## config.mk

```make
export PLATFORM = asap7
export DESIGN_NAME = fmul_param
export DESIGN_NICKNAME = d
export VERILOG_FILES = /design/src/rtl/fmul_param.sv
export SDC_FILE = /design/constraint.sdc
export NUM_CORES = 1
export LEC_CHECK = 0
export ABC_AREA = 0
export BUFFER_PORTS_ARGS = -buffer_cell BUFx2_ASAP7_75t_R
export CORE_AREA = 0.8 0.8 15.1 15.3
export CORNER = WC
export CTS_BUF_LIST = BUFx4_ASAP7_75t_R
export DETAILED_ROUTE_END_ITERATION = 10
export DIE_AREA = 0 0 15.9 16.1
export PLACE_DENSITY = 0.84
export SLEW_MARGIN = 5
export SYNTH_ARGS = -nofsm -noshare
export SYNTH_HDL_FRONTEND = slang
export SYNTH_SLANG_ARGS = --single-unit
```

## constraint.sdc

```tcl
# times in ps, capacitances in fF
create_clock -name clk -period 1070 [get_ports clk]
set_clock_uncertainty 20 [all_clocks]
set_input_delay 214 -clock clk [delete_from_list [all_inputs] [get_ports clk]]
set_output_delay 214 -clock clk [all_outputs]
set_load 3 [all_outputs]
```

## src/rtl/fmul_param.sv

```systemverilog
// ============================================================================
// Module      : fmul_param
// Description : Parametrised multi-cycle floating-point multiplier with a
//               bit-serial shift-add significand product, round-to-nearest-even,
//               overflow/underflow flags and zero/Inf/NaN handling.
// Revision    : 1.0 - initial release
// ============================================================================
`default_nettype none

module fmul_param #(
    parameter int EW   = 5,
    parameter int MW   = 10,
    parameter int W    = EW + MW + 1,
    parameter int BIAS = (1 << (EW - 1)) - 1
) (
    input  logic         clk,
    input  logic         reset,
    input  logic         enable,
    input  logic [W-1:0] f1,
    input  logic [W-1:0] f2,
    output logic [W-1:0] f,
    output logic         v,
    output logic         uf,
    output logic         done,
    output logic         busy
);

    localparam int PW   = 2 * MW + 2;
    localparam int CNTW = $clog2(MW + 2);

    localparam logic [2:0] S_IDLE  = 3'd0;
    localparam logic [2:0] S_MUL   = 3'd1;
    localparam logic [2:0] S_NORM  = 3'd2;
    localparam logic [2:0] S_ROUND = 3'd3;
    localparam logic [2:0] S_CHECK = 3'd4;

    localparam logic [EW+1:0] c_bias = BIAS[EW+1:0];
    localparam logic [EW+1:0] c_emax = (EW + 2)'((1 << EW) - 1);
    localparam logic [W-1:0]  c_nan  = {1'b0, {EW{1'b1}}, 1'b1, {(MW - 1){1'b0}}};

    logic [2:0]      r_state;
    logic [W-1:0]    r_f1, r_f2;
    logic            r_special;
    logic [PW-1:0]   r_mcand, r_p;
    logic [MW:0]     r_mplier;
    logic [CNTW-1:0] r_cnt;
    logic [MW-1:0]   r_m;
    logic            r_g, r_s;
    logic [1:0]      r_adj;
    logic [W-1:0]    r_f;
    logic            r_v, r_uf, r_done, r_busy;

    // Operand classification: exponent 0 flushes to zero, all-ones is Inf/NaN
    logic [EW-1:0] w_e1, w_e2;
    logic          w_zero1, w_zero2, w_inf1, w_inf2, w_nan1, w_nan2;
    logic          w_in_special, w_sign, w_round_up;
    logic [EW+1:0] w_exp;
    logic          w_ovf, w_unf;

    assign w_e1    = r_f1[W-2:MW];
    assign w_e2    = r_f2[W-2:MW];
    assign w_zero1 = (w_e1 == '0);
    assign w_zero2 = (w_e2 == '0);
    assign w_inf1  = (&w_e1) && (r_f1[MW-1:0] == '0);
    assign w_inf2  = (&w_e2) && (r_f2[MW-1:0] == '0);
    assign w_nan1  = (&w_e1) && (r_f1[MW-1:0] != '0);
    assign w_nan2  = (&w_e2) && (r_f2[MW-1:0] != '0);
    assign w_sign  = r_f1[W-1] ^ r_f2[W-1];

    assign w_in_special = (f1[W-2:MW] == '0) || (&f1[W-2:MW]) ||
                          (f2[W-2:MW] == '0) || (&f2[W-2:MW]);

    assign w_round_up = r_g & (r_s | r_m[0]);

    // Biased exponent kept two bits wider so under/overflow stay unambiguous
    assign w_exp = {2'b00, w_e1} + {2'b00, w_e2} - c_bias + {{EW{1'b0}}, r_adj};
    assign w_ovf = ($signed(w_exp) >= $signed(c_emax));
    assign w_unf = ($signed(w_exp) <= $signed((EW + 2)'(0)));

    always_ff @(posedge clk) begin
        if (reset) begin
            r_state   <= S_IDLE;
            r_f1      <= '0;
            r_f2      <= '0;
            r_special <= 1'b0;
            r_mcand   <= '0;
            r_p       <= '0;
            r_mplier  <= '0;
            r_cnt     <= '0;
            r_m       <= '0;
            r_g       <= 1'b0;
            r_s       <= 1'b0;
            r_adj     <= '0;
            r_f       <= '0;
            r_v       <= 1'b0;
            r_uf      <= 1'b0;
            r_done    <= 1'b0;
            r_busy    <= 1'b0;
        end else begin
            r_done <= 1'b0;
            case (r_state)
                S_IDLE: begin
                    if (enable) begin
                        r_f1      <= f1;
                        r_f2      <= f2;
                        r_busy    <= 1'b1;
                        r_special <= w_in_special;
                        r_adj     <= '0;
                        if (w_in_special) begin
                            r_state <= S_CHECK;
                        end else begin
                            r_mcand  <= {{(MW + 1){1'b0}}, 1'b1, f1[MW-1:0]};
                            r_mplier <= {1'b1, f2[MW-1:0]};
                            r_p      <= '0;
                            r_cnt    <= CNTW'(MW + 1);
                            r_state  <= S_MUL;
                        end
                    end
                end
                S_MUL: begin
                    if (r_mplier[0]) begin
                        r_p <= r_p + r_mcand;
                    end
                    r_mcand  <= r_mcand << 1;
                    r_mplier <= r_mplier >> 1;
                    r_cnt    <= r_cnt - 1'b1;
                    if (r_cnt == CNTW'(1)) begin
                        r_state <= S_NORM;
                    end
                end
                S_NORM: begin
                    if (r_p[PW-1]) begin
                        r_m   <= r_p[2*MW:MW+1];
                        r_g   <= r_p[MW];
                        r_s   <= |r_p[MW-1:0];
                        r_adj <= 2'd1;
                    end else begin
                        r_m   <= r_p[2*MW-1:MW];
                        r_g   <= r_p[MW-1];
                        r_s   <= |r_p[MW-2:0];
                        r_adj <= 2'd0;
                    end
                    r_state <= S_ROUND;
                end
                S_ROUND: begin
                    if (w_round_up) begin
                        if (&r_m) begin
                            r_m   <= '0;
                            r_adj <= r_adj + 2'd1;
                        end else begin
                            r_m <= r_m + 1'b1;
                        end
                    end
                    r_state <= S_CHECK;
                end
                S_CHECK: begin
                    r_v  <= 1'b0;
                    r_uf <= 1'b0;
                    if (r_special) begin
                        if (w_nan1 || w_nan2 || (w_inf1 && w_zero2) || (w_inf2 && w_zero1)) begin
                            r_f <= c_nan;
                        end else if (w_inf1 || w_inf2) begin
                            r_f <= {w_sign, {EW{1'b1}}, {MW{1'b0}}};
                        end else begin
                            r_f <= {w_sign, {(EW + MW){1'b0}}};
                        end
                    end else if (w_ovf) begin
                        r_f <= {w_sign, {EW{1'b1}}, {MW{1'b0}}};
                        r_v <= 1'b1;
                    end else if (w_unf) begin
                        r_f  <= {w_sign, {(EW + MW){1'b0}}};
                        r_uf <= 1'b1;
                    end else begin
                        r_f <= {w_sign, w_exp[EW-1:0], r_m};
                    end
                    r_done  <= 1'b1;
                    r_busy  <= 1'b0;
                    r_state <= S_IDLE;
                end
                default: begin
                    r_state <= S_IDLE;
                    r_busy  <= 1'b0;
                end
            endcase
        end
    end

    assign f    = r_f;
    assign v    = r_v;
    assign uf   = r_uf;
    assign done = r_done;
    assign busy = r_busy;

endmodule

`default_nettype wire
```

## asap7_excerpts/config.mk

```make
# Excerpt of asap7/config.mk
# A value set with ?= is a default, which the design's own settings replace.
export DONT_USE_CELLS          = *x1p*_ASAP7* *xp*_ASAP7*
export DONT_USE_CELLS          += SDF* ICG*
export PLACE_DENSITY ?= 0.60
export MIN_ROUTING_LAYER       ?= M2
export MIN_CLK_ROUTING_LAYER   ?= M4
export MAX_ROUTING_LAYER       ?= M7
```

## asap7_excerpts/tech.lef

```lef
# Excerpt of asap7/lef/asap7_tech_1x_201209.lef
LAYER M1
  TYPE ROUTING ;
  DIRECTION VERTICAL ;
  PITCH 0.036 ;
  WIDTH 0.018 ;
END M1
LAYER M2
  TYPE ROUTING ;
  DIRECTION HORIZONTAL ;
  WIDTH 0.018 ;
  PITCH 0.045 0.036 ;
END M2
LAYER M3
  TYPE ROUTING ;
  DIRECTION VERTICAL ;
  PITCH 0.036 ;
  WIDTH 0.018 ;
END M3
LAYER M4
  TYPE ROUTING ;
  DIRECTION HORIZONTAL ;
  PITCH 0.048 ;
  WIDTH 0.024 ;
END M4
LAYER M5
  TYPE ROUTING ;
  DIRECTION VERTICAL ;
  PITCH 0.048 ;
  WIDTH 0.024 ;
END M5
LAYER M6
  TYPE ROUTING ;
  DIRECTION HORIZONTAL ;
  PITCH 0.064 ;
  WIDTH 0.032 ;
END M6
LAYER M7
  TYPE ROUTING ;
  DIRECTION VERTICAL ;
  PITCH 0.064 ;
  WIDTH 0.032 ;
  TYPE ROUTING ;
  DIRECTION VERTICAL ;
END M7
# Excerpt of asap7/lef/asap7sc7p5t_28_R_1x_220121a.lef
SITE asap7sc7p5t
  CLASS CORE ;
  SIZE 0.054 BY 0.270 ;
END asap7sc7p5t
```

## asap7_excerpts/setRC.tcl

```tcl
# Excerpt of asap7/setRC.tcl
# kohm/um and fF/um, for estimates until the routed wires are extracted.
set_layer_rc -layer M2 -resistance 4.62311E-02 -capacitance 1.84542E-01
set_layer_rc -layer M3 -resistance 3.63251E-02 -capacitance 1.53955E-01
set_layer_rc -layer M4 -resistance 2.03083E-02 -capacitance 1.89434E-01
set_layer_rc -layer M5 -resistance 1.93005E-02 -capacitance 1.71593E-01
set_layer_rc -layer M6 -resistance 1.18619E-02 -capacitance 1.76146E-01
set_layer_rc -layer M7 -resistance 1.25311E-02 -capacitance 1.47030E-01
set_wire_rc -signal -resistance 3.23151E-02 -capacitance 1.73323E-01
set_wire_rc -clock -resistance 5.13971E-02 -capacitance 1.44549E-01
```

## asap7_excerpts/cells.lib

```liberty
/* An excerpt, not the whole library; the values are those that the flow read. It holds, for a
   selection of cell families, the type with the most total area after synthesis (run 1). It also
   covers part of the worst setup path after layout (run 1). Delay tables are given for some arcs of
   that path, cut to the rows and columns near its slews and loads. Of an arc's conditions, only
   those that set its delay on the path are kept. All files have the units and conditions of the
   first. Everything else is left out. */
/* asap7/lib/NLDM/asap7sc7p5t_INVBUF_RVT_SS_nldm_220122.lib.gz */
library (asap7sc7p5t_INVBUF_RVT_SS_nldm_211120) {
  delay_model : table_lookup;
  capacitive_load_unit (1,ff);
  leakage_power_unit : "1pW";
  time_unit : "1ps";
  voltage_unit : "1V";
  nom_temperature : 100;
  nom_voltage : 0.63;
  operating_conditions (PVT_0P63V_100C) {
    process : 1;
    temperature : 100;
    voltage : 0.63;
  }
  lu_table_template (delay_template_7x7_x1) {
    variable_1 : input_net_transition;
    variable_2 : total_output_net_capacitance;
  }
  cell (BUFx2_ASAP7_75t_R) {
    area : 0.0729;
    leakage_power () {
      value : 1885.9;
    }
    pin (Y) {
      direction : output;
      function : "A";
      max_capacitance : 92.16;
    }
    pin (A) {
      direction : input;
      capacitance : 0.5065;
    }
  }
  cell (INVx1_ASAP7_75t_R) {
    area : 0.04374;
    pin (Y) {
      direction : output;
      function : "!A";
      max_capacitance : 46.08;
      timing () {
        related_pin : "A";
        timing_sense : negative_unate;
        timing_type : combinational;
        cell_fall (delay_template_7x7_x1) {
          index_1 ("40, 80, 160");
          index_2 ("0.72, 1.44, 2.88, 5.76");
          values ( \
            "17.9629, 23.5335, 31.9242, 45.8725", \
            "24.2246, 32.2549, 44.0278, 61.344", \
            "32.7812, 43.8698, 60.0924, 84.6722" \
          );
        }
      }
    }
    pin (A) {
      direction : input;
      capacitance : 0.578766;
    }
  }
}
/* asap7/lib/NLDM/asap7sc7p5t_OA_RVT_SS_nldm_211120.lib.gz */
library (asap7sc7p5t_OA_RVT_SS_nldm_211120) {
  lu_table_template (delay_template_7x7_x1) {
    variable_1 : input_net_transition;
    variable_2 : total_output_net_capacitance;
  }
  cell (OA211x2_ASAP7_75t_R) {
    area : 0.11664;
    leakage_power () {
      value : 2244.72;
    }
    pin (Y) {
      direction : output;
      function : "(A1 * B * C) + (A2 * B * C)";
      max_capacitance : 92.16;
    }
    pin (A1) {
      direction : input;
      capacitance : 0.452518;
    }
    pin (A2) {
      direction : input;
      capacitance : 0.481403;
    }
    pin (B) {
      direction : input;
      capacitance : 0.364942;
    }
    pin (C) {
      direction : input;
      capacitance : 0.375156;
    }
  }
  cell (OA33x2_ASAP7_75t_R) {
    area : 0.1458;
    pin (Y) {
      direction : output;
      function : "(A1 * B1) + (A1 * B2) + (A1 * B3) + (A2 * B1) + (A2 * B2) + (A2 * B3) + (A3 * B1) + (A3 * B2) + (A3 * B3)";
      max_capacitance : 92.16;
      timing () {
        related_pin : "B3";
        timing_sense : positive_unate;
        timing_type : combinational;
        when : "(A1 * !A2 * !A3 * !B1 * !B2)";
        cell_fall (delay_template_7x7_x1) {
          index_1 ("20, 40");
          index_2 ("1.44, 2.88, 5.76");
          values ( \
            "59.5156, 66.6483, 77.7076", \
            "64.6765, 71.7889, 82.8351" \
          );
        }
      }
    }
    pin (A1) {
      direction : input;
      capacitance : 0.47547;
    }
    pin (A2) {
      direction : input;
      capacitance : 0.447283;
    }
    pin (A3) {
      direction : input;
      capacitance : 0.509;
    }
    pin (B1) {
      direction : input;
      capacitance : 0.507334;
    }
    pin (B2) {
      direction : input;
      capacitance : 0.487607;
    }
    pin (B3) {
      direction : input;
      capacitance : 0.543279;
    }
  }
}
/* asap7/lib/NLDM/asap7sc7p5t_SEQ_RVT_SS_nldm_220123.lib */
library (asap7sc7p5t_SEQ_RVT_SS_nldm_220123) {
  lu_table_template (delay_template_7x7) {
    variable_1 : input_net_transition;
    variable_2 : total_output_net_capacitance;
  }
  cell (DFFHQNx1_ASAP7_75t_R) {
    area : 0.2916;
    leakage_power () {
      value : 3148.24;
    }
    pin (QN) {
      direction : output;
      function : "IQN";
      max_capacitance : 46.08;
      timing () {
        related_pin : "CLK";
        timing_sense : non_unate;
        timing_type : rising_edge;
        cell_rise (delay_template_7x7) {
          index_1 ("20, 40");
          index_2 ("2.88, 5.76");
          values ( \
            "94.5251, 115.641", \
            "101.323, 122.435" \
          );
        }
      }
    }
    pin (CLK) {
      direction : input;
      capacitance : 0.446638;
    }
    pin (D) {
      direction : input;
      capacitance : 0.524726;
    }
    ff (IQN,IQNN) {
      clocked_on : "CLK";
      next_state : "!D";
    }
  }
}
/* asap7/lib/NLDM/asap7sc7p5t_SIMPLE_RVT_SS_nldm_211120.lib.gz */
library (asap7sc7p5t_SIMPLE_RVT_SS_nldm_211120) {
  lu_table_template (delay_template_7x7_x1) {
    variable_1 : input_net_transition;
    variable_2 : total_output_net_capacitance;
  }
  cell (AND2x2_ASAP7_75t_R) {
    area : 0.08748;
    pin (Y) {
      direction : output;
      function : "(A * B)";
      max_capacitance : 92.16;
      timing () {
        related_pin : "B";
        timing_sense : positive_unate;
        timing_type : combinational;
        cell_rise (delay_template_7x7_x1) {
          index_1 ("20, 40, 80");
          index_2 ("1.44, 2.88, 5.76");
          values ( \
            "32.8624, 38.5289, 48.544", \
            "39.1545, 44.7979, 54.791", \
            "48.3686, 54.1786, 64.3634" \
          );
        }
      }
    }
    pin (A) {
      direction : input;
      capacitance : 0.447496;
    }
    pin (B) {
      direction : input;
      capacitance : 0.490388;
    }
  }
  cell (FAx1_ASAP7_75t_R) {
    area : 0.20412;
    pin (CON) {
      direction : output;
      function : "(!A * !B) + (!A * !CI) + (!B * !CI)";
      max_capacitance : 46.08;
      timing () {
        related_pin : "B";
        timing_sense : negative_unate;
        timing_type : combinational;
        when : "(A * !CI)";
        cell_fall (delay_template_7x7_x1) {
          index_1 ("40, 80");
          index_2 ("0.72, 1.44, 2.88, 5.76");
          values ( \
            "33.8558, 40.5601, 53.4669, 78.4952", \
            "44.6751, 53.2477, 67.4254, 92.7212" \
          );
        }
      }
    }
    pin (SN) {
      direction : output;
      function : "(A * B * !CI) + (A * !B * CI) + (!A * B * CI) + (!A * !B * !CI)";
      max_capacitance : 46.08;
    }
    pin (A) {
      direction : input;
      capacitance : 1.68142;
    }
    pin (B) {
      direction : input;
      capacitance : 1.83977;
    }
    pin (CI) {
      direction : input;
      capacitance : 1.3961;
    }
  }
  cell (NAND2x1_ASAP7_75t_R) {
    area : 0.08748;
    pin (Y) {
      direction : output;
      function : "(!A) + (!B)";
      max_capacitance : 46.08;
      timing () {
        related_pin : "A";
        timing_sense : negative_unate;
        timing_type : combinational;
        cell_fall (delay_template_7x7_x1) {
          index_1 ("20, 40, 80");
          index_2 ("0.72, 1.44");
          values ( \
            "14.6827, 18.1063", \
            "18.3263, 22.4295", \
            "23.3257, 28.7459" \
          );
        }
      }
    }
    pin (A) {
      direction : input;
      capacitance : 0.924899;
    }
    pin (B) {
      direction : input;
      capacitance : 0.924444;
    }
  }
  cell (OR4x1_ASAP7_75t_R) {
    area : 0.10206;
    pin (Y) {
      direction : output;
      function : "(A) + (B) + (C) + (D)";
      max_capacitance : 46.08;
      timing () {
        related_pin : "D";
        timing_sense : positive_unate;
        timing_type : combinational;
        cell_fall (delay_template_7x7_x1) {
          index_1 ("10, 20, 40");
          index_2 ("5.76, 11.52");
          values ( \
            "91.0416, 120.609", \
            "92.8381, 122.403", \
            "96.0238, 125.631" \
          );
        }
      }
    }
    pin (A) {
      direction : input;
      capacitance : 0.553988;
    }
    pin (B) {
      direction : input;
      capacitance : 0.50988;
    }
    pin (C) {
      direction : input;
      capacitance : 0.505853;
    }
    pin (D) {
      direction : input;
      capacitance : 0.524946;
    }
  }
}
```

Word level (Yosys, flattened, before mapping)
Index checks and enable logic that the tools add are counted.
{"block": "classes", "addsub": 7, "n_lt_le_gt_ge": 2, "n_eq_ne": 11, "n_mux": 41, "bitwise": 4, "n_reduce_logical": 40}
{"operator": "$mux W22", "n": 5}
{"operator": "$pmux W22 S2", "n": 2}
{"operator": "$mux W15", "n": 3}
{"operator": "$mux W16", "n": 2}
{"operator": "$mux W10", "n": 3}
{"operator": "$add A22 B22 Y22", "n": 1}
{"operator": "$mux W11", "n": 2}
{"operator": "$pmux W11 S2", "n": 1}
{"operator": "$logic_not A10 Y1", "n": 2}
{"operator": "$logic_not A5 Y1", "n": 4}
{"operator": "$pmux W10 S2", "n": 1}
{"operator": "$reduce_and A5 Y1", "n": 4}
{"operator": "$reduce_bool A10 Y1", "n": 2}
{"operator": "$ne A2 B2 Y1 const B", "n": 6}
{"operator": "$pmux W3 S4", "n": 1}
{"operator": "$add A10 B1 Y10 const B", "n": 1}
{"operator": "$mux W1", "n": 10}
{"operator": "$reduce_and A10 Y1", "n": 1}
{"operator": "$reduce_or A10 Y1", "n": 1}
{"operator": "$mux W3", "n": 3}
{"operator": "$reduce_or A9 Y1", "n": 1}
{"operator": "$mux W4", "n": 2}
{"operator": "$pmux W4 S2", "n": 1}
{"operator": "$reduce_and A2 Y1", "n": 4}
{"operator": "26 further kinds", "n": 42}
{"block": "word_totals", "ff_bits": 129, "input_bits": 35, "out_inout_bits": 20, "word_cells": 122}

Longest topological paths before layout
Gate-level depths: netlist (run 1).
{"block": "logic_depth", "depth_word": 7, "mapped_depth": 13, "mapped_depth_nobuf": 12}

Least setup slack after synthesis (run 1)
OpenSTA, ideal clock, no wires.
{"block": "synth_timing", "path_type": "reg-to-reg", "from": "register r_f2[11]", "to": "register r_f[0], in the netlist f[0]", "setup_time_ps": 30.4, "t_arrival_ps": 653.0, "t_required_ps": 1019.6, "slack_ps": 366.6, "stages_incl_launch_ff": 14, "path_buffers": 1, "synth_period_minus_slack_ps": 703.4, "path_cell_list": "DFFHQNx1 FAx1 INVx1 FAx1 INVx1 FAx1 INVx1 OA33x2 NAND3x2 AND2x2 NAND2x1 OR4x1 BUFx6f OAI22x1"}
{"block": "synth_via", "elab_chain_len": 7, "word_cells_on_any_way": 18, "cone_classes": "3 x add/sub; 2 x order compare; 4 x mux; 9 x reduce/logical"}
{"element": "start, declared", "line_no": "42", "source": "logic [W-1:0] r_f1, r_f2;"}
{"element": "start signal, assigned", "line_no": "84", "source": "r_f2 <= '0;"}
{"element": "start signal, assigned", "line_no": "105", "source": "r_f2 <= f2;"}
{"element": "$add A5 B5 Y6 or $reduce_and A5 Y1 (tied branches)", "line_no": "76, 65, 67"}
{"element": "$sub A6 B4 Y7 or $logic_and A1 B1 Y1 (tied branches)", "line_no": "76, 67"}
{"element": "$add A7 B2 Y7 or $logic_or A1 B1 Y1 (tied branches)", "line_no": "76, 160"}
{"element": "$le A7 B1 Y1 or $logic_or A1 B1 Y1 (tied branches)", "line_no": "78, 160"}
{"element": "$mux W15 or $logic_or A1 B1 Y1 (tied branches)", "line_no": "170, 160"}
{"element": "$mux W15 or $mux W16 (tied branches)", "line_no": "167, 160"}
{"element": "$mux W16 *", "line_no": "159", "source": "if (r_special) begin"}
{"element": "end signal, assigned", "line_no": "161", "source": "r_f <= c_nan;"}
{"element": "end signal, assigned", "line_no": "168", "source": "r_f <= {w_sign, {EW{1'b1}}, {MW{1'b0}}};"}
{"element": "end signal, assigned", "line_no": "171", "source": "r_f <= {w_sign, {(EW + MW){1'b0}}};"}
{"element": "end, declared", "line_no": "50", "source": "logic [W-1:0] r_f;"}
Every way passes the cells marked *; elsewhere a longest branch is shown, timed or not.
A chain may end at the register's enable or synchronous reset.

Worst setup path in the final report (run 1)
Ends and elaborated chain as after synthesis.

The excerpt's cells in the synthesized netlist (run 1)
{"cell_type": "DFFHQNx1", "n": 129, "area_um2": 37.616}
{"cell_type": "OA211x2", "n": 61, "area_um2": 7.115}
{"cell_type": "BUFx2", "n": 96, "area_um2": 6.998}
{"cell_type": "NAND2x1", "n": 70, "area_um2": 6.124}
{"cell_type": "INVx1", "n": 91, "area_um2": 3.980}
{"cell_type": "AND2x2", "n": 26, "area_um2": 2.274}
{"cell_type": "OR4x1", "n": 9, "area_um2": 0.919}
{"cell_type": "FAx1", "n": 4, "area_um2": 0.816}
{"cell_type": "OA33x2", "n": 1, "area_um2": 0.146}
{"cell_type": "other types (38)", "n": 461, "area_um2": 52.167}
{"cell_type": "all cells", "n": 948, "area_um2": 118.156}

Cell delays on the worst setup path of the routed design (run 1)
Loads are pin plus wire capacitance. Wire resistance can move a delay away from a plain table lookup.
{"block": "layout_launch", "path_type": "reg-to-reg", "launch_clk_at_ps": 109.3}
{"cell_type": "DFFHQNx1", "arc": "CLK to QN", "edge_in_out": "rise to rise", "input_wire_delay_ps": 0.0, "input_slew_ps": 38.3, "fanout": 4, "load_cap_fF": 4.23, "arc_delay_ps": 110.5}
{"cell_type": "FAx1", "arc": "B to CON", "edge_in_out": "rise to fall", "input_wire_delay_ps": 0.5, "input_slew_ps": 79.1, "fanout": 2, "load_cap_fF": 1.64, "arc_delay_ps": 54.9}
{"cell_type": "FAx1", "arc": "CON to SN", "edge_in_out": "fall to rise", "input_wire_delay_ps": 0.0, "input_slew_ps": 59.6, "fanout": 1, "load_cap_fF": 0.65, "arc_delay_ps": 31.0}
{"cell_type": "INVx1", "arc": "A to Y", "edge_in_out": "rise to fall", "input_wire_delay_ps": 0.0, "input_slew_ps": 60.6, "fanout": 1, "load_cap_fF": 1.75, "arc_delay_ps": 30.2}
{"cell_type": "FAx1", "arc": "A to CON", "edge_in_out": "fall to rise", "input_wire_delay_ps": 0.1, "input_slew_ps": 32.7, "fanout": 2, "load_cap_fF": 1.64, "arc_delay_ps": 49.0}
{"cell_type": "INVx1", "arc": "A to Y", "edge_in_out": "rise to fall", "input_wire_delay_ps": 0.1, "input_slew_ps": 77.7, "fanout": 3, "load_cap_fF": 3.30, "arc_delay_ps": 45.6}
{"cell_type": "FAx1", "arc": "CI to CON", "edge_in_out": "fall to rise", "input_wire_delay_ps": 0.5, "input_slew_ps": 51.5, "fanout": 2, "load_cap_fF": 1.59, "arc_delay_ps": 53.2}
{"cell_type": "INVx1", "arc": "A to Y", "edge_in_out": "rise to fall", "input_wire_delay_ps": 0.1, "input_slew_ps": 79.6, "fanout": 1, "load_cap_fF": 0.62, "arc_delay_ps": 23.1}
{"cell_type": "OA33x2", "arc": "B3 to Y", "edge_in_out": "fall to fall", "input_wire_delay_ps": 0.0, "input_slew_ps": 24.1, "fanout": 2, "load_cap_fF": 3.42, "arc_delay_ps": 69.7}
{"cell_type": "NAND3x2", "arc": "C to Y", "edge_in_out": "fall to rise", "input_wire_delay_ps": 0.3, "input_slew_ps": 37.7, "fanout": 6, "load_cap_fF": 3.72, "arc_delay_ps": 40.3}
{"cell_type": "AND2x2", "arc": "B to Y", "edge_in_out": "rise to rise", "input_wire_delay_ps": 0.4, "input_slew_ps": 64.1, "fanout": 4, "load_cap_fF": 2.64, "arc_delay_ps": 49.4}
{"cell_type": "NAND2x1", "arc": "A to Y", "edge_in_out": "rise to fall", "input_wire_delay_ps": 0.2, "input_slew_ps": 29.2, "fanout": 2, "load_cap_fF": 1.17, "arc_delay_ps": 18.7}
{"cell_type": "OR4x1", "arc": "D to Y", "edge_in_out": "fall to fall", "input_wire_delay_ps": 0.1, "input_slew_ps": 23.6, "fanout": 9, "load_cap_fF": 9.08, "arc_delay_ps": 109.5}
{"cell_type": "OAI22x1", "arc": "B1 to Y", "edge_in_out": "fall to rise", "input_wire_delay_ps": 1.9, "input_slew_ps": 111.9, "fanout": 1, "load_cap_fF": 0.69, "arc_delay_ps": 35.1}
{"block": "layout_capture", "t_arrival_ps": 833.6, "t_required_ps": 1131.1, "slack_ps": 297.6}

==> results.sh, run 1 <==
export IMPL_period_needed_ps=772
export IMPL_final_nets=958
export IMPL_power_frac_clock=0.265
export IMPL_diodes=0
export IMPL_p_sw_mw=0.0950
export IMPL_drt_iter0_markers=207
export IMPL_synthTopCellsByCount="DFFHQNx1, BUFx2, INVx1, NAND2x1, OA211x2"
export IMPL_drv_cap=0
export IMPL_rsz0062_at_grt="false"
export IMPL_cts_tree="done"
export IMPL_via_per_inst=7.82
export IMPL_worstMarginPinSlew_ps=272
export IMPL_critPathRequiredTime_ps=1131
export IMPL_grt_pass1_vias=7485
export IMPL_yosysTopAreaCell="DFFHQNx1"
export IMPL_finalPower_mw=0.286
export IMPL_postCtsSetupRepairBufs=0
export IMPL_ir_worst_vdd_mv=0.980
export IMPL_die_y_um=16.1
export IMPL_combinationalPowerShare=0.251
export IMPL_hold_violations=0
export IMPL_gp_congestion=0.560
export IMPL_drv_slew=0
export IMPL_endpoint_kind="flop"
export IMPL_grt_max_degree=66
export IMPL_ctsHtreeMaxLevel=4
export IMPL_firstDrtPassIters=4
export IMPL_ys_seq_area_frac=0.318
export IMPL_grt_pass1_wl_um=3440
export IMPL_power_density_nw_per_um2=2370
export IMPL_rows=53
export IMPL_routed_wl_um=2070
export IMPL_async_flop_share=0
export IMPL_p_leak_nw=1490
export IMPL_postSynth_topFlopCell="DFFHQNx1"
export IMPL_yosysWarnings=1
export IMPL_cts_buffers=17
export IMPL_final_util=0.592
export IMPL_finalSetupViolCount=0
export IMPL_switching_share=0.332
export IMPL_drive_gt1_frac=0.353
export IMPL_worstSkewPairLatency_ps=110
export IMPL_clock_fmax_mhz=1290
export IMPL_route_detailed_drc=0
export IMPL_worstHoldPathType="reg2reg"
export IMPL_arrival_ps=834
export IMPL_io_pins=55
export IMPL_dp_hpwl_um=1480
export IMPL_cts_reportedPaths_clkPinSlew_ps=38
export IMPL_post_synth_top_count_cell="DFFHQNx1"
export IMPL_path_class="reg2reg"
export IMPL_slew_headroom=0.149
export IMPL_io_buffers=54
export IMPL_run_status="completed"
export IMPL_syn_num_nets=987
export IMPL_power_frac_seq=0.484
export IMPL_fin_hold_ws_ps=57.4
export IMPL_grt_usage=0.101
export IMPL_fillers=1042
export IMPL_syn_inst=948
export IMPL_wire_per_inst_um=2.00
export IMPL_cp_max_fo=9
export IMPL_coreArea_um2=204
export IMPL_ctsResizeCount=0
export IMPL_p_int_mw=0.190
export IMPL_initial_core_util=0.579
export IMPL_syn_avg_cell_area_um2=0.125
export IMPL_worst_setup_path_start_kind="flop"
export IMPL_fin_tns_setup_ps=0
export IMPL_cts_buffer_depth=2
export IMPL_ys_ff_latch=129
export IMPL_synth_area_leaders="DFFHQNx1, OA211x2, BUFx2"
export IMPL_yosys_area_top_type_share=0.318
export IMPL_die_x_um=15.9
export IMPL_root_buffer="BUFx4"
export IMPL_die_area_um2=256
export IMPL_yosys_cell_types_count=47
export IMPL_drtAntennaViolNets=0
export IMPL_cts_hold_buf=0
export IMPL_period_share=0.722
export IMPL_area_delta_synth_final_pct=2.21
export IMPL_grt_ovfl_total=0
export IMPL_route_vias_total=8113
export IMPL_synth_area_um2=118
export IMPL_cts_sinks=129
==> worst max-delay path, stage by stage (launching register included) <==
cell	delay, ps
DFFHQNx1	110
FAx1	86
INVx1	30
FAx1	49
INVx1	46
FAx1	53
INVx1	23
OA33x2	70
NAND3x2	40
AND2x2	49
NAND2x1	19
OR4x1	109
OAI22x1	35
==> power groups by stage <==
stage / Sequential [mW] / Clock, mW / Combinational [mW]
2_1_floorplan: 0.140 / 0 / 0.0722
3_3_place_gp: 0.143 / 0 / 0.0707
3_5_place_dp: 0.143 / 0 / 0.0713
4_1_cts: 0.139 / 0.0758 / 0.0716
5_1_grt: 0.139 / 0.0798 / 0.0755
6_report: 0.139 / 0.0758 / 0.0719
==> per-stage QoR <==
stage	setup slack [ps]	instances	cell area (um^2)
floorplan	367	948	118
global placement	274	1006	117
detailed placement	266	1006	117
CTS	295	1038	121
global route	254	1038	121
finish	298	1038	121
==> final cells by class <==
type                    instances  area [um^2]  area share
clock buffers                  17         1.74      0.0144
clock inverters                15         1.57      0.0130
inverters                      91         4.01      0.0332
multi-input cells             619         68.2       0.565
flip-flops and latches        129         37.6       0.311
well taps                     106         3.09      0.0256
repair buffers                 61         4.51      0.0373
==> final timing paths <==
| check | startpoint | to | cells past startpoint | slack [ps] |
|---|---|---|---|---|
| max | r_f2[11] | f[0] | 12 | 298 |
| min | f[6] | f[6] | 1 | 57 |
| max reg2reg | r_f2[11] | f[0] | 12 | 298 |
| min reg2reg | f[6] | f[6] | 1 | 57 |
==> registers in the layout, summed over array words and instances, names as in the netlist, 2 cells and up <==
name      count
r_mcand      22
r_p          22
f            16
r_f1         16
r_f2         16
r_mplier     11
r_m          10
r_cnt         4
r_state       3
r_adj         2
==> logic make-up (layout without fill, tap and decap cells) <==
logic type / count (synthesis) / in the layout / synth area share
AOI/OAI and AO/OA: 266 / 266 / 0.268
DFF: 129 / 129 / 0.318
and+or+nand+nor: 294 / 294 / 0.230
buffers and inverters: 200 / 184 / 0.104
adders and majority gates: 16 / 16 / 0.0202
xor gates and xnor gates: 43 / 43 / 0.0592
==> layer usage <==
metal  track usage  vias to the layer above  share of wire  wire length, um
M4          0.0239                       48          0.077              159
M6               0                        0              0                0
M5          0.0213                        0          0.018               37
M3           0.201                      424           0.50             1040
M2           0.244                     4444           0.40              835
M1               -                     3197              -                -
M7               0                        -              0                0
==> cell usage in the layout, fill, tap and decap left out, types with 27 or more instances in the layout <==
master    netlist  layout
BUFx2          96      59
NAND2x1        70      70
OR2x2          27      27
OA211x2        61      61
AOI21x1        29      29
OA21x2         52      52
AO21x1         45      45
AND3x1         27      27
OR3x1          47      47
DFFHQNx1      129     129
INVx1          91      90
NOR2x1         50      50
No activity file was read; power rests on OpenSTA's default activity.
==> run 2: changes to the inputs <==
--- a/config.mk
+++ b/config.mk
@@ -5,13 +5,13 @@
 export SDC_FILE = /design/constraint.sdc
 export NUM_CORES = 1
 export LEC_CHECK = 0
-export ABC_AREA = 0
+export ABC_AREA = 1
 export BUFFER_PORTS_ARGS = -buffer_cell BUFx2_ASAP7_75t_R
-export CORE_AREA = 0.8 0.8 15.1 15.3
+export CORE_AREA = 0.8 0.8 15.3 15.5
 export CORNER = WC
 export CTS_BUF_LIST = BUFx4_ASAP7_75t_R
 export DETAILED_ROUTE_END_ITERATION = 10
-export DIE_AREA = 0 0 15.9 16.1
+export DIE_AREA = 0 0 16.1 16.3
 export PLACE_DENSITY = 0.84
 export SLEW_MARGIN = 5
 export SYNTH_ARGS = -nofsm -noshare
==> constraint.sdc (replaced) <==
# times in ps, capacitances in fF
create_clock -name clk -period 760 [get_ports clk]
set_clock_uncertainty 20 [all_clocks]
set_input_delay 152 -clock clk [delete_from_list [all_inputs] [get_ports clk]]
set_output_delay 152 -clock clk [all_outputs]
set_load 3 [all_outputs]
==> run 2 against run 1 <==
Clock-buffer cell count unchanged. Worst hold slack lost 6.6 ps. First-iteration DRC count decreased by 15%. Fmax up 12%. Sequential power increased by 42%. Setup slack lost 230 ps. Non-clock buffer count rose by 2. Routed wire length grew 1.4%.
==> results.sh, run 2 <==
export IMPL_reg2reg_to="f[7]"
export IMPL_grt_max_degree=54
export IMPL_crit_start="r_adj[1]"
export IMPL_reg2regPathDepth=12
export IMPL_ir_worst_vdd_mv=1.50
export IMPL_path_cells="FAx1, INVx1, FAx1, INVx1, FAx1, INVx1, OR3x1, NAND2x2, OAI21x1, AOI21x1, NAND2x2, OAI22x1"
export IMPL_hold_violations=0
export IMPL_drt_iter0_markers=175
export IMPL_yosys_area_top_type_share=0.310
export IMPL_yosys_cell_types_count=35
export IMPL_drive_gt1_frac=0.254
export IMPL_finalPower_mw=0.446
export IMPL_route_vias_total=8287
export IMPL_critical_path_endpoint="f[7]"
export IMPL_wire_per_inst_um=1.81
export IMPL_diodes=0
export IMPL_ys_seq_area_frac=0.310
export IMPL_ys_ff_latch=129
export IMPL_path_depth=12
export IMPL_power_frac_seq=0.445
export IMPL_die_area_um2=262
export IMPL_cts_sinks=129
export IMPL_ctsResizeCount=0
export IMPL_rsz0062_at_grt="false"
export IMPL_critPathSlowestCell="DFFHQNx1"
export IMPL_endpoint_kind="flop"
export IMPL_grt_pass1_vias=7895
export IMPL_period_needed_ps=691
export IMPL_fillers=1091
export IMPL_io_buffers=54
export IMPL_rr_startpoint="r_adj[1]"
export IMPL_drv_cap=0
export IMPL_synthTopCellsByCount="INVx1, DFFHQNx1, AOI21x1, NOR2x1, NAND2x1"
export IMPL_critical_path_top_delay_family="adder cells"
export IMPL_yosysWarnings=1
export IMPL_wl_m3_um=1070
export IMPL_period_share=0.909
export IMPL_cp_max_fo=9
export IMPL_root_buffer="BUFx4"
export IMPL_coreArea_um2=211
export IMPL_initial_core_util=0.575
export IMPL_slew_headroom=0.233
export IMPL_dp_hpwl_um=1570
export IMPL_synth_area_leaders="DFFHQNx1, AOI21x1, NOR2x1"
export IMPL_multi_input_area_um2=71.9
export IMPL_io_pins=55
export IMPL_worstMarginPinSlew_ps=246
export IMPL_final_nets=1082
export IMPL_cts_reportedPaths_clkPinSlew_ps=42
export IMPL_synth_area_um2=121
export IMPL_final_cell_mix="INVx1, DFFHQNx1, AOI21x1"
export IMPL_path_class="reg2reg"
export IMPL_rows=54
export IMPL_fin_tns_setup_ps=0
export IMPL_ctsHtreeMaxLevel=4
export IMPL_p_sw_mw=0.164
export IMPL_yosysTopAreaCell="DFFHQNx1"
export IMPL_combinationalPowerShare=0.290
export IMPL_syn_inst=1020
export IMPL_reg2reg_slack_ps=69
export IMPL_via_per_inst=7.12
export IMPL_arrival_ps=753
export IMPL_switching_share=0.367
export IMPL_worstSkewPairLatency_ps=113
export IMPL_power_density_nw_per_um2=3430
export IMPL_wl_m2_um=827
export IMPL_area_delta_synth_final_pct=7.25
export IMPL_cts_buffer_depth=2
export IMPL_die_x_um=16.1
export IMPL_critPathRequiredTime_ps=822
export IMPL_cts_hold_buf=0
export IMPL_postCtsSetupRepairBufs=0
export IMPL_firstDrtPassIters=3
export IMPL_worstHoldPathType="in2reg"
export IMPL_regArea_um2=37.6
export IMPL_route_detailed_drc=0
export IMPL_p_leak_nw=1560
export IMPL_grt_ovfl_total=0
export IMPL_post_synth_top_count_cell="INVx1"
export IMPL_gp_congestion=0.578
export IMPL_cpPeakStageDelay_ps=104
export IMPL_reg_top3="r_mcand x22, r_p x22"
export IMPL_routed_wl_um=2100
export IMPL_clock_fmax_mhz=1450
export IMPL_syn_avg_cell_area_um2=0.119
export IMPL_die_y_um=16.3
export IMPL_worst_setup_path_start_kind="flop"
export IMPL_run_status="completed"
export IMPL_syn_num_nets=1059
export IMPL_cts_buffers=17
export IMPL_power_frac_clock=0.265
export IMPL_layout_commonest_cell="INVx1"
export IMPL_cts_tree="done"
export IMPL_drtAntennaViolNets=0
export IMPL_async_flop_share=0
export IMPL_drv_slew=0
export IMPL_postSynth_topFlopCell="DFFHQNx1"
export IMPL_p_int_mw=0.280
export IMPL_grt_usage=0.100
export IMPL_finalSetupViolCount=0
export IMPL_grt_pass1_wl_um=3520
export IMPL_cp_num_buf_inv=3
export IMPL_wl_m4_um=166
## run 2: cell count changes in the layout (fill, tap and decap cells not counted), moves of 14 or more
cell	change
INVx1	+74
AOI21x1	+63
OA211x2	-39
OAI21x1	+37
NOR2x1	+35
OR3x1	-31
OR2x2	-26
AO21x1	+19
AO221x1	-18
AND3x1	+16
XOR2x2	+15
NAND2x1	+14
## run 2: power groups by stage
stage               logic [mW]  registers [mW]  clock network (mW)
global placement         0.127           0.205                   0
global route             0.136           0.199               0.124
CTS                      0.129           0.198               0.118
detailed placement       0.128           0.205                   0
floorplan                0.120           0.202                   0
finish                   0.129           0.198               0.118
## run 2: final cells by class
cell class | count | share of cell area
Inverter | 168 | 0.0569
Clock inverter | 15 | 0.0278
Timing Repair Buffer | 63 | 0.0356
Clock buffer | 17 | 0.0133
Sequential cell | 129 | 0.289
Tap cell | 108 | 0.0242
Multi-Input combinational cell | 664 | 0.553
## run 2: cell families (layout without fill, tap and decap cells)
group / Yosys count / after routing / share of synthesized area
fa+ha+maj: 6 / 6 / 0.00890
flops: 129 / 129 / 0.310
compound gates: 322 / 322 / 0.304
simple gates: 289 / 289 / 0.218
xor+xnor: 47 / 47 / 0.0624
buf+inv: 227 / 263 / 0.0969
## run 2: worst min-delay path by stage
stage,cells after the start,endpoint,slack (ps),start
global placement,1,r_f2[2],56,r_f2[2]
floorplan,1,r_f2[1],54,r_f2[1]
CTS,3,r_mcand[7],48,f1[7]
finish,3,r_mcand[7],51,f1[7]
global route,2,r_f1[15],42,f1[15]
detailed placement,1,f[8],57,f[8]
## run 2: routing by layer
metal / track usage / vias up / share of wire
M1: - / 3379 / -
M2: 0.231 / 4499 / 0.39
M3: 0.213 / 362 / 0.51
M4: 0.0205 / 47 / 0.079
M5: 0.0205 / 0 / 0.018
M6: 0 / 0 / 0
M7: 0 / - / 0
## run 2: metrics by stage
stage                util  instances  area (um^2)  worst slack (ps)  hold WS [ps]
floorplan               -       1020          121               106          53.6
global placement    0.591       1132          125               102          56.1
detailed placement  0.591       1132          125              85.4          57.0
CTS                 0.616       1164          130              68.4          48.3
global route        0.616       1164          130              33.3          42.3
finish              0.616       1164          130              68.9          50.8
## run 2: tightest hold or removal path, cell delays in order
cell and delay (ps):
BUFx2 26, AOI22x1 17, AOI21x1 13
==> run 3: changes to the inputs <==
--- a/config.mk
+++ b/config.mk
@@ -13,7 +13,7 @@
 export DETAILED_ROUTE_END_ITERATION = 10
 export DIE_AREA = 0 0 16.1 16.3
 export PLACE_DENSITY = 0.84
-export SLEW_MARGIN = 5
+export SLEW_MARGIN = 20
 export SYNTH_ARGS = -nofsm -noshare
 export SYNTH_HDL_FRONTEND = slang
 export SYNTH_SLANG_ARGS = --single-unit
==> constraint.sdc (replaced) <==
# times in ps, capacitances in fF
create_clock -name clk -period 660 [get_ports clk]
set_clock_uncertainty 20 [all_clocks]
set_input_delay 132 -clock clk [delete_from_list [all_inputs] [get_ports clk]]
set_output_delay 132 -clock clk [all_outputs]
set_load 3 [all_outputs]
==> run 3 against run 2 <==
Via count is essentially flat. Cell count rose by 1.2%. Global-route usage down 0.35 points. Utilization shrank 0.44 points. Largest cell class unchanged. Register-to-register slack got worse by 58 ps. Critical endpoint is now f[12]. Highest routed layer unchanged.
==> results.sh, run 3 (synthesis gave the netlist of run 2 again) <==
export IMPL_preCtsSetupSlack_ps=11.8
export IMPL_ir_worst_vdd_mv=1.51
export IMPL_die_y_um=16.3
export IMPL_coreArea_um2=211
export IMPL_cts_buffers=17
export IMPL_rr_startpoint="r_f1[11]"
export IMPL_worstMarginPinSlew_ps=242
export IMPL_period_needed_ps=649
export IMPL_path_cells="FAx1, INVx1, FAx1, INVx1, FAx1, INVx1, OR3x1, NAND2x2, AND2x2, AOI21x1, INVx1, AOI21x1, AOI21x1"
export IMPL_slew_headroom=0.243
export IMPL_layout_setup_ws_ps=10.9
export IMPL_cts_hold_buf=0
export IMPL_die_area_um2=262
export IMPL_area_delta_synth_final_pct=6.49
export IMPL_reg2reg_to="f[12]"
export IMPL_cts_reportedPaths_clkPinSlew_ps=38
export IMPL_path_class="reg2reg"
export IMPL_ctsHtreeMaxLevel=4
export IMPL_firstDrtPassIters=4
export IMPL_io_pins=55
export IMPL_root_buffer="BUFx4"
export IMPL_worstSkewPairLatency_ps=110
export IMPL_arrival_ps=715
export IMPL_critPathSlowestCell="DFFHQNx1"
export IMPL_grt_busiest_layer="M2"
export IMPL_final_cell_mix="INVx1, DFFHQNx1, AOI21x1"
export IMPL_use_m4=0.0232
export IMPL_fillers=1102
export IMPL_p_leak_nw=1580
export IMPL_power_density_nw_per_um2=3900
export IMPL_initial_core_util=0.575
export IMPL_hold_violations=0
export IMPL_period_share=0.983
export IMPL_grt_pass1_wl_um=3420
export IMPL_cts_tree="done"
export IMPL_worstHoldPathType="in2reg"
export IMPL_reg2reg_slack_ps=11
export IMPL_dp_hpwl_um=1550
export IMPL_io_buffers=54
export IMPL_worst_setup_path_start_kind="flop"
export IMPL_path_common_cell="INVx1"
export IMPL_cts_buffer_depth=2
export IMPL_diodes=0
export IMPL_min_path_cells=3
export IMPL_cp_num_buf_inv=4
export IMPL_critical_path_top_delay_family="adder cells"
export IMPL_cp_max_fo=5
export IMPL_cpPeakStageDelay_ps=100
export IMPL_grt_ovfl_total=0
export IMPL_route_detailed_drc=0
export IMPL_finalPower_mw=0.504
export IMPL_worstHoldStart="f1[1]"
export IMPL_grt_pass1_vias=7800
export IMPL_cts_sinks=129
export IMPL_finalSetupViolCount=0
export IMPL_gp_congestion=0.561
export IMPL_drtAntennaViolNets=0
export IMPL_rows=54
export IMPL_drt_iter0_markers=110
export IMPL_wire_per_inst_um=1.76
export IMPL_via_per_inst=7.04
export IMPL_layout_commonest_cell="INVx1"
export IMPL_drive_gt1_frac=0.264
export IMPL_endpoint_kind="flop"
export IMPL_drv_cap=0
export IMPL_grt_max_degree=68
export IMPL_grt_usage=0.0967
export IMPL_clock_fmax_mhz=1540
export IMPL_route_vias_total=8292
export IMPL_run_status="completed"
export IMPL_die_x_um=16.1
export IMPL_final_nets=1096
export IMPL_reg2regPathDepth=13
export IMPL_final_util=0.612
export IMPL_routed_wl_um=2080
export IMPL_holdPathEnd="r_mcand[1]"
export IMPL_use_m3=0.197
export IMPL_gr_usage_m2=0.228
export IMPL_reg_top3="r_mcand x22, r_p x22"
export IMPL_drv_slew=0
export IMPL_critPathRequiredTime_ps=726
[run 3: worst reg2reg max path: cells and delay by family, from the launching register on]
kind	cells	stage delay [ps]
adders and majority gates	3	167
and+or+nand+nor	3	130
AOI/OAI and AO/OA	3	92
buffers and inverters	4	117
DFF	1	100
[run 3: timing repair]
| action | 4_1_cts | 5_1_grt |
|---|---|---|
| endpoints found under the setup margin | 0 | 15 |
| resized for setup | 0 | 1 |
| setup buffers | 0 | 8 |
[run 3: worst max path at each step]
stage / start / end / slack, ps / depth (start not counted)
floorplan: r_f2[11] / f[0] / 6 / 11
global placement: r_f2[11] / f[9] / 24 / 13
detailed placement: r_f2[11] / f[9] / 12 / 13
CTS: r_f2[11] / f[12] / 6 / 13
global route: r_f1[11] / f[12] / -16 / 13
finish: r_f1[11] / f[12] / 11 / 13
[run 3: cell type report]
cell class | count | area [um^2] | share of cell area
multi-input cells | 664 | 71.9 | 0.557
flip-flops and latches | 129 | 37.6 | 0.291
inverters | 168 | 7.41 | 0.0573
repair buffers | 77 | 5.76 | 0.0446
well taps | 108 | 3.15 | 0.0244
clock buffers | 17 | 1.74 | 0.0134
clock inverters | 15 | 1.57 | 0.0122
[run 3: metal layers]
| metal | wire length [um] | part of all wire | vias to the layer above |
|---|---|---|---|
| M1 | - | - | 3406 |
| M2 | 832 | 0.40 | 4461 |
| M3 | 1030 | 0.50 | 373 |
| M4 | 163 | 0.079 | 52 |
| M5 | 48 | 0.023 | 0 |
| M6 | 0 | 0 | 0 |
| M7 | 0 | 0 | - |
[run 3: metrics by stage]
step	cell area, um^2	hold WS (ps)	std cells	setup TNS [ps]
2_1_floorplan	121	53.6	1020	0
5_1_grt	129	25.2	1178	-133
3_5_place_dp	125	56.8	1138	0
3_3_place_gp	125	56.1	1138	0
6_report	129	33.6	1178	0
4_1_cts	129	30.7	1170	0
[run 3: power by group]
group	internal [mW]	total, mW	switching (mW)
Sequential	0.211	0.229	0.0174
Clock	0.0460	0.123	0.0767
Combinational	0.0657	0.153	0.0858
